[config.mk]
export PLATFORM = asap7
export DESIGN_NAME = hamming_secded_encoder_stream_flat
export DESIGN_NICKNAME = d
export VERILOG_FILES = /design/src/rtl/hamming_secded_encoder_stream_pkg.sv /design/src/rtl/hamming_secded_encoder_stream_if.sv /design/src/rtl/hamming_secded_encoder_stream_parity_gen.sv /design/src/rtl/hamming_secded_encoder_stream.sv /design/src/flat_wrapper.sv
export SDC_FILE = /design/constraint.sdc
export NUM_CORES = 1
export LEC_CHECK = 0
export BUFFER_PORTS_ARGS = -buffer_cell BUFx4_ASAP7_75t_R
export CAP_MARGIN = 20
export CORE_MARGIN = 1
export CORE_UTILIZATION = 45
export CORNER = WC
export DETAILED_ROUTE_END_ITERATION = 8
export HOLD_SLACK_MARGIN = 2.0
export PLACE_DENSITY = 0.74
export SLEW_MARGIN = 40
export SYNTH_ARGS = -nofsm -noshare
export SYNTH_HDL_FRONTEND = slang
export SYNTH_SLANG_ARGS = --single-unit
[constraint.sdc]
# times in ps, capacitances in fF
create_clock -name clk -period 495 [get_ports clk]
set_clock_uncertainty 5 [all_clocks]
set_input_delay 99 -clock clk [delete_from_list [all_inputs] [get_ports clk]]
set_output_delay 99 -clock clk [all_outputs]
set_load 5 [all_outputs]
[src/rtl/hamming_secded_encoder_stream_pkg.sv]
// Shared Hamming helpers: width arithmetic, data-bit position map and parity
// bit evaluation, used by the stream encoder and the matching decoder.
package hamming_pkg;

  localparam int MAX_DATA_W = 64;
  localparam int MAX_PAR_W  = 7;

  typedef enum logic {
    ST_EMPTY = 1'b0,
    ST_FULL  = 1'b1
  } stage_state_e;

  // Smallest r with 2^r >= data_w + r + 1.
  function automatic int par_w(input int data_w);
    int res;
    res = MAX_PAR_W;
    for (int r = MAX_PAR_W; r >= 1; r--) begin
      if ((1 << r) >= data_w + r + 1) res = r;
    end
    return res;
  endfunction

  function automatic int code_w(input int data_w, input int secded);
    return data_w + par_w(data_w) + secded;
  endfunction

  // 1-based Hamming position of data bit k, skipping every power of two.
  function automatic int data_pos(input int k);
    int pos;
    pos = k + 1;
    for (int r = 0; r < MAX_PAR_W; r++) begin
      if ((1 << r) <= pos) pos++;
    end
    return pos;
  endfunction

  // Parity bit idx: XOR of data bits whose position has bit idx set.
  function automatic logic parity_bit(input logic [MAX_DATA_W-1:0] data,
                                      input int data_w, input int idx);
    logic acc;
    int   pos;
    acc = 1'b0;
    for (int k = 0; k < MAX_DATA_W; k++) begin
      pos = data_pos(k);
      if (k < data_w && pos[idx]) acc ^= data[k];
    end
    return acc;
  endfunction

endpackage

[src/rtl/hamming_secded_encoder_stream_if.sv]
// Handshake bundle: producer-side input beat with injection control and the
// registered codeword output.
interface hamming_secded_encoder_stream_if
  import hamming_pkg::*;
#(
  parameter int DATA_W = 4,
  parameter int CODE_W = code_w(DATA_W, 1)
);
  logic              in_valid;
  logic              in_ready;
  logic [DATA_W-1:0] in_data;
  logic              inj_en;
  logic [7:0]        inj_pos;
  logic              out_valid;
  logic              out_ready;
  logic [CODE_W-1:0] out_code;

  modport master (
    output in_valid, in_data, inj_en, inj_pos, out_ready,
    input  in_ready, out_valid, out_code
  );

  modport slave (
    input  in_valid, in_data, inj_en, inj_pos, out_ready,
    output in_ready, out_valid, out_code
  );
endinterface

[src/rtl/hamming_secded_encoder_stream_parity_gen.sv]
// Combinational check-bit generator: Hamming parity plus optional overall parity
// in the top bit; reused by the decoder syndrome path.
module hamming_parity_gen
  import hamming_pkg::*;
#(
  parameter int DATA_W = 4,
  parameter int SECDED = 1,
  localparam int PAR_W = par_w(DATA_W)
) (
  input  logic [DATA_W-1:0]       data,
  output logic [PAR_W+SECDED-1:0] check
);
  logic [MAX_DATA_W-1:0] data_ext;
  logic [PAR_W-1:0]      par;

  assign data_ext = MAX_DATA_W'(data);

  for (genvar gi = 0; gi < PAR_W; gi++) begin : g_par
    assign par[gi] = parity_bit(data_ext, DATA_W, gi);
  end

  if (SECDED != 0) begin : g_secded
    assign check = {^{data, par}, par};
  end else begin : g_plain
    assign check = par;
  end
endmodule

[src/rtl/hamming_secded_encoder_stream.sv]
// Streaming systematic Hamming/SECDED encoder with a single registered output
// stage, per-beat bit-flip injection and saturating statistics counters.
module hamming_secded_encoder_stream
  import hamming_pkg::*;
#(
  parameter int DATA_W = 4,
  parameter int SECDED = 1,
  parameter int CNT_W  = 16
) (
  input  logic                     clk,
  input  logic                     rst,
  hamming_secded_encoder_stream_if.slave bus,
  output logic [CNT_W-1:0]         word_cnt,
  output logic [CNT_W-1:0]         inj_cnt
);
  localparam int PAR_W  = par_w(DATA_W);
  localparam int CODE_W = code_w(DATA_W, SECDED);

  stage_state_e        state_reg;
  stage_state_e        state_next;
  logic                out_valid;
  logic                in_fire;
  logic                out_fire;
  logic                inj_ok;
  logic [PAR_W+SECDED-1:0] check;
  logic [CODE_W-1:0]   enc_code;
  logic [CODE_W-1:0]   flip_mask;
  logic [CODE_W-1:0]   out_code_reg;
  logic                inj_flag_reg;
  logic [CNT_W-1:0]    word_cnt_reg;
  logic [CNT_W-1:0]    inj_cnt_reg;

  hamming_parity_gen #(
    .DATA_W(DATA_W),
    .SECDED(SECDED)
  ) u_parity_gen (
    .data  (bus.in_data),
    .check (check)
  );

  if (SECDED != 0) begin : g_code_secded
    assign enc_code = {check[PAR_W], bus.in_data, check[PAR_W-1:0]};
  end else begin : g_code_plain
    assign enc_code = {bus.in_data, check};
  end

  // Out-of-range positions neither flip a bit nor count as an injection.
  assign inj_ok = bus.inj_en && (bus.inj_pos < 8'(CODE_W));

  for (genvar gi = 0; gi < CODE_W; gi++) begin : g_flip
    assign flip_mask[gi] = inj_ok && (bus.inj_pos == 8'(gi));
  end

  assign in_fire  = bus.in_valid && bus.in_ready;
  assign out_fire = out_valid && bus.out_ready;

  always_ff @(posedge clk or posedge rst) begin
    if (rst) begin
      state_reg <= ST_EMPTY;
    end else begin
      state_reg <= state_next;
    end
  end

  always_comb begin
    state_next = state_reg;
    case (state_reg)
      ST_EMPTY: if (in_fire) state_next = ST_FULL;
      ST_FULL:  if (out_fire && !in_fire) state_next = ST_EMPTY;
    endcase
  end

  always_comb begin
    out_valid    = (state_reg == ST_FULL);
    bus.out_valid = out_valid;
    bus.in_ready  = !out_valid || bus.out_ready;
    bus.out_code  = out_code_reg;
  end

  // Codeword is held when the stage empties; only a new accept replaces it.
  always_ff @(posedge clk or posedge rst) begin
    if (rst) begin
      out_code_reg <= '0;
      inj_flag_reg <= 1'b0;
    end else if (in_fire) begin
      out_code_reg <= enc_code ^ flip_mask;
      inj_flag_reg <= inj_ok;
    end
  end

  always_ff @(posedge clk or posedge rst) begin
    if (rst) begin
      word_cnt_reg <= '0;
      inj_cnt_reg  <= '0;
    end else if (out_fire) begin
      if (word_cnt_reg != '1) word_cnt_reg <= word_cnt_reg + CNT_W'(1);
      if (inj_flag_reg && inj_cnt_reg != '1) inj_cnt_reg <= inj_cnt_reg + CNT_W'(1);
    end
  end

  assign word_cnt = word_cnt_reg;
  assign inj_cnt  = inj_cnt_reg;
endmodule
[src/flat_wrapper.sv]
// flat-port wrapper written by rule: the top's interface ports become plain ports
module hamming_secded_encoder_stream_flat import hamming_pkg::*;
#(
  parameter int DATA_W = 4,
  parameter int SECDED = 1,
  parameter int CNT_W  = 16
)
  (clk, rst, word_cnt, inj_cnt, bus_in_valid, bus_in_data, bus_inj_en, bus_inj_pos, bus_out_ready, bus_in_ready, bus_out_valid, bus_out_code);
  hamming_secded_encoder_stream_if #(.DATA_W(DATA_W)) bus_i ();
  input  logic clk;
  input  logic rst;
  output logic [CNT_W-1:0] word_cnt;
  output logic [CNT_W-1:0] inj_cnt;
  input wire logic [$bits(bus_i.in_valid)-1:0] bus_in_valid;
  input wire logic [$bits(bus_i.in_data)-1:0] bus_in_data;
  input wire logic [$bits(bus_i.inj_en)-1:0] bus_inj_en;
  input wire logic [$bits(bus_i.inj_pos)-1:0] bus_inj_pos;
  input wire logic [$bits(bus_i.out_ready)-1:0] bus_out_ready;
  output wire logic [$bits(bus_i.in_ready)-1:0] bus_in_ready;
  output wire logic [$bits(bus_i.out_valid)-1:0] bus_out_valid;
  output wire logic [$bits(bus_i.out_code)-1:0] bus_out_code;
  assign bus_i.in_valid = bus_in_valid;
  assign bus_i.in_data = bus_in_data;
  assign bus_i.inj_en = bus_inj_en;
  assign bus_i.inj_pos = bus_inj_pos;
  assign bus_i.out_ready = bus_out_ready;
  assign bus_in_ready = bus_i.in_ready;
  assign bus_out_valid = bus_i.out_valid;
  assign bus_out_code = bus_i.out_code;
  hamming_secded_encoder_stream #(.DATA_W(DATA_W), .SECDED(SECDED), .CNT_W(CNT_W)) u_core (.clk(clk), .rst(rst), .bus(bus_i), .word_cnt(word_cnt), .inj_cnt(inj_cnt));
endmodule
==> metrics.yaml, run 1 <==
run_status:
  status: "complete, no violations"
drt:
  via_count: 2339
  wl_m3_um: 276
  wl_m2_um: 216
  first_pass_iters: 4
  viasPerCell: 5.747
  totalWireLength_um: 586
  drt_first_iter_violations: 53
  drc: 0
  wl_m4_um: 66
  wl_per_cell_um: 1.440
  top_layer: "M5"
  antenna_left: 0
sta:
  worst-slew-pin-transition_ps: 166.9
  hold_violations: 0
  rsz0062_at_grt: "no"
  maxSlewHeadroom_pct: 47.83
  fin_setup_tns_ps: 0
  slew_violations: 0
  layout_min_cycle_time_ps: 489.7
  min_period_over_period_pct: 98.93
  max_freq_mhz: 2042
  finalSetupViolations: 0
yosys:
  yosysTopAreaCell: "DFFASRHQNx1"
  ys_warn_count: 1
  syn_inst: 237
  synth_area_leaders: "DFFASRHQNx1, XNOR2x2, INVx1"
  yosys.area.top_type_share_pct: 46.55
  synth.distinct_cells: 23
  avgSynthCellArea_um2: 0.1443
  synth_area_um2: 34.21
  yosysSeqAreaShare_pct: 46.55
  ys_seq_elements: 42
clock_tree:
  cts_tree: "done"
  clockBufferDepth: 2
  cts_setup_buffers: 0
  cts_hold_buf: 0
  clk_pin_slew_ps: 61
  numCtsBuffers: 5
  ctsResizeCount: 0
  htree_levels: 2
  numClockSinks: 42
  clk_root_buffer_cell: "BUFx2"
  clk_latency_ps: 81
hold_path:
  holdPathStages: 2
  hold_class: "in -> reg"
  worstHoldEndpoint: "u_core.inj_flag_reg"
  min_from: "bus_inj_en"
global_route:
  grt_pass1_wl_um: 972
  grt_use_total_pct: 6.576
  first_global_vias: 2260
  grt_max_degree: 26
  grt_overflow: 0
power_and_ir_drop:
  switching_share_pct: 37.86
  p_seq_share_pct: 39.4
  leakagePower_nw: 401.2
  ir_drop_mv: 1.465
  p_clk_share_pct: 16.1
  p_int_mw: 0.1557
  power_mw: 0.2513
  p_switching_mw: 0.09514
  comb_power_share_pct: 44.5
  p_per_area_nw_per_um2: 5645
cells_and_area:
  final_cell_mix: "BUFx4, INVx1, DFFASRHQNx1, TIEHIx1, XNOR2x2"
  fillCellCount: 431
  final_common_cell: "BUFx4"
  layout-drive-gt1-share_pct: 40.00
  n_antenna_cell: 0
  nets: 361
  syn_to_final_growth_pct: 30.14
  multi_input_comb_area_um2: 15.53
  seq_area_um2: 15.92
placement:
  io_buffers: 58
  gp_congestion: 0.5275
  dp_hpwl_um: 476.3
floorplan:
  core_um2: 72.32
  ios: 59
  num_rows: 31
  die_area_um2: 114.9
  die_h_um: 10.72
  start_util_pct: 47.30
  fp.dieW_um: 10.72
critical_path:
  crit_arrival_ps: 536
  ff2ff_setup_slack_ps: 5
  crit_path_start_kind: "flop"
  reg2reg_from: "u_core.inj_cnt[2]"
  worst-path-max-fanout: 5
  worstPathRequired_ps: 541
  crit_type: "reg -> reg"
  rr_endpoint: "u_core.inj_cnt[15]"
  reg2reg_depth: 5
  crit_path_end_kind: "flop"
run:
  max_cap_viol_count: 0
## metal layers
layer,vias to the layer above,global-route usage [%]
M6,0,0
M1,933,-
M5,0,2.476
M2,1257,13.51
M3,119,12.94
M7,-,0
M4,30,3.390
## cells in the mapped netlist
cell / count
OR4x2: 4
NAND2x1: 7
INVx1: 52
OA21x2: 11
OAI21x1: 3
NOR2x1: 7
OR5x2: 3
AOI21x1: 1
OR2x2: 6
AND2x2: 5
DFFASRHQNx1: 42
AO32x1: 1
AO21x1: 11
NOR3x1: 2
XOR2x2: 1
XNOR2x2: 33
TIEHIx1: 1
OR3x1: 18
BUFx2: 6
XNOR2x1: 1
OR4x1: 18
OR5x1: 3
OR3x2: 1
## stage by stage
| stage | hold WS [ps] | setup slack (ps) | instances | utilization, % | area [µm²] |
|---|---|---|---|---|---|
| after floorplan | 77.12 | 4.615 | 278 | - | 36.00 |
| after global placement | 81.71 | 26.84 | 399 | 60.60 | 43.83 |
| after detailed placement | 82.67 | 19.48 | 399 | 60.60 | 43.83 |
| after CTS | 47.68 | 8.801 | 407 | 61.55 | 44.51 |
| after global routing | 44.78 | 1.056 | 407 | 61.55 | 44.51 |
| final | 49.62 | 5.291 | 407 | 61.55 | 44.51 |
## logic make-up after synthesis
logic type | synth area share, %
buffers and inverters | 7.928
and+or+nand+nor | 21.14
other | 0.1279
AOI/OAI and AO/OA | 7.801
DFF | 46.55
xor gates and xnor gates | 16.45
## critical path, cell delays in order (launching register included)
cell	delay (ps)
DFFASRHQNx1	111
OR4x1	69
OR5x1	99
OR3x2	75
OR5x1	80
NAND2x1	20
## area by class of cell
class | count | area share (%)
Clock buffer | 6 | 1.212
Clock inverter | 2 | 0.3275
Inverter | 52 | 5.142
Multi-Input combinational cell | 136 | 34.88
Sequential cell | 42 | 35.77
Tap cell | 62 | 4.062
Tie cell | 42 | 4.127
Timing Repair Buffer | 65 | 14.48
## worst max-delay path by stage
stage | cells past startpoint | startpoint | to | slack (ps)
finish | 5 | u_core.inj_cnt[2] | u_core.inj_cnt[15] | 5
global route | 5 | u_core.inj_cnt[2] | u_core.inj_cnt[15] | 1
CTS | 5 | u_core.inj_cnt[2] | u_core.inj_cnt[15] | 9
detailed placement | 5 | u_core.inj_cnt[2] | u_core.inj_cnt[15] | 19
global placement | 5 | u_core.inj_cnt[2] | u_core.inj_cnt[15] | 27
floorplan | 5 | u_core.inj_cnt[0] | u_core.inj_cnt[15] | 5
## power by group through the flow
stage                     logic (mW)  clock network [mW]  registers [mW]
after floorplan               0.0753                   0           0.102
after global placement         0.112                   0           0.101
after detailed placement       0.113                   0           0.101
after CTS                      0.113              0.0413          0.0991
after global routing           0.117              0.0432           0.100
final                          0.112              0.0404          0.0991
Note: power is estimated with default switching activity, not from simulation.
==> run 2, diff against run 1 <==
CTS_BUF_LIST = BUFx4_ASAP7_75t_R   (was not set)
==> metrics.yaml, run 2 (synthesis results as in run 1) <==
run_status:
  status: "complete, no violations"
run:
  max_cap_viol_count: 0
hold_path:
  hold_class: "in -> reg"
clock_tree:
  numClockSinks: 42
  clk_root_buffer_cell: "BUFx4"
  numCtsBuffers: 5
  htree_levels: 2
  cts_setup_buffers: 0
  cts_tree: "done"
  cts_hold_buf: 0
  clockBufferDepth: 2
  ctsResizeCount: 0
  clk_pin_slew_ps: 38
  clk_latency_ps: 81
cells_and_area:
  nets: 361
  syn_to_final_growth_pct: 30.22
  final_cell_mix: "BUFx4, INVx1, DFFASRHQNx1, TIEHIx1, XNOR2x2"
  final_common_cell: "BUFx4"
  layout-drive-gt1-share_pct: 40.00
  n_antenna_cell: 0
placement:
  dp_hpwl_um: 476.3
  io_buffers: 58
  gp_congestion: 0.5275
drt:
  drt_first_iter_violations: 31
  totalWireLength_um: 584
  viasPerCell: 5.740
  via_count: 2336
  wl_per_cell_um: 1.435
  antenna_left: 0
  first_pass_iters: 4
  drc: 0
  wl_m4_um: 65
  wl_m3_um: 276
  wl_m2_um: 216
global_route:
  grt_pass1_wl_um: 972
  grt_use_total_pct: 6.570
  first_global_vias: 2261
  grt_max_degree: 26
  grt_overflow: 0
sta:
  rsz0062_at_grt: "no"
  finalHoldWorstSlack_ps: 55.62
  layout_min_cycle_time_ps: 483.7
  finalSetupViolations: 0
  maxSlewHeadroom_pct: 47.95
  slew_violations: 0
  hold_violations: 0
  max_freq_mhz: 2067
  fin_setup_tns_ps: 0
  worst-slew-pin-transition_ps: 166.5
  min_period_over_period_pct: 97.72
critical_path:
  worst-path-max-fanout: 5
  worstPathRequired_ps: 541
  crit_path_end_kind: "flop"
  crit_chain: "OR4x1 > OR5x1 > OR3x2 > OR5x1 > NAND2x1"
  cpMaxStageDelayCell: "DFFASRHQNx1"
  critPathTopFamily: "simple AND/OR/NAND/NOR gates"
  crit_path_start_kind: "flop"
  max_stage_delay_ps: 105
  crit_path_frequent_cell: "OR5x1"
  crit_type: "reg -> reg"
  cp_num_buf_inv: 0
  crit_arrival_ps: 529
floorplan:
  num_rows: 31
  die_h_um: 10.72
  die_area_um2: 114.9
  ios: 59
  core_um2: 72.32
  start_util_pct: 47.30
  fp.dieW_um: 10.72
power_and_ir_drop:
  p_int_mw: 0.1571
  p_per_area_nw_per_um2: 5680
  p_clk_share_pct: 16.6
  leakagePower_nw: 402.1
  comb_power_share_pct: 44.2
  ir_drop_mv: 1.649
  switching_share_pct: 37.73
  p_switching_mw: 0.09545
  p_seq_share_pct: 39.2
==> run 2: metal layers <==
layer / vias up / part of all wire, % / global-route usage [%]
M2: 1260 / 37 / 13.48
M7: - / 0 / 0
M5: 0 / 4.3 / 2.363
M4: 29 / 11 / 3.390
M3: 114 / 47 / 13.02
M6: 0 / 0 / 0
M1: 933 / - / -
==> run 2: metrics by stage <==
step                power (mW)  setup WS, ps  util (%)  std cells  instance area [µm²]
global placement        0.2130         26.84     60.60        399                43.83
floorplan               0.1768         4.615         -        278                36.00
CTS                     0.2551         15.49     61.59        407                44.54
finish                  0.2530         11.28     61.59        407                44.54
detailed placement      0.2141         19.48     60.60        399                43.83
global route            0.2620         7.057     61.59        407                44.54
==> run 2: final timing paths <==
path                       slack [ps]               start  cells past startpoint                   to
setup / recovery                   11   u_core.inj_cnt[2]                      5   u_core.inj_cnt[15]
hold / removal                     56          bus_inj_en                      2  u_core.inj_flag_reg
setup reg to reg                   11   u_core.inj_cnt[2]                      5   u_core.inj_cnt[15]
hold reg to reg                    84  u_core.inj_cnt[15]                      1   u_core.inj_cnt[15]
max in group asynchronous         297                 rst                      3   u_core.word_cnt[0]
min in group asynchronous          59                 rst                      2    u_core.inj_cnt[8]
==> run 2: power by group through the flow <==
stage	clock network (mW)	logic (mW)	registers, mW
after detailed placement	0	0.113	0.101
final	0.0419	0.112	0.0992
after global routing	0.0447	0.117	0.100
after CTS	0.0427	0.113	0.0993
after global placement	0	0.112	0.101
after floorplan	0	0.0753	0.102
==> run 2: cell type report <==
cell class | instances | area (µm²)
clock buffer | 5 | 0.5103
clock inverter | 3 | 0.2041
fill | 430 | 27.77
inverter | 52 | 2.289
multi-input combinational | 136 | 15.53
sequential | 42 | 15.92
tap | 62 | 1.808
tie | 42 | 1.837
timing repair buffer | 65 | 6.444
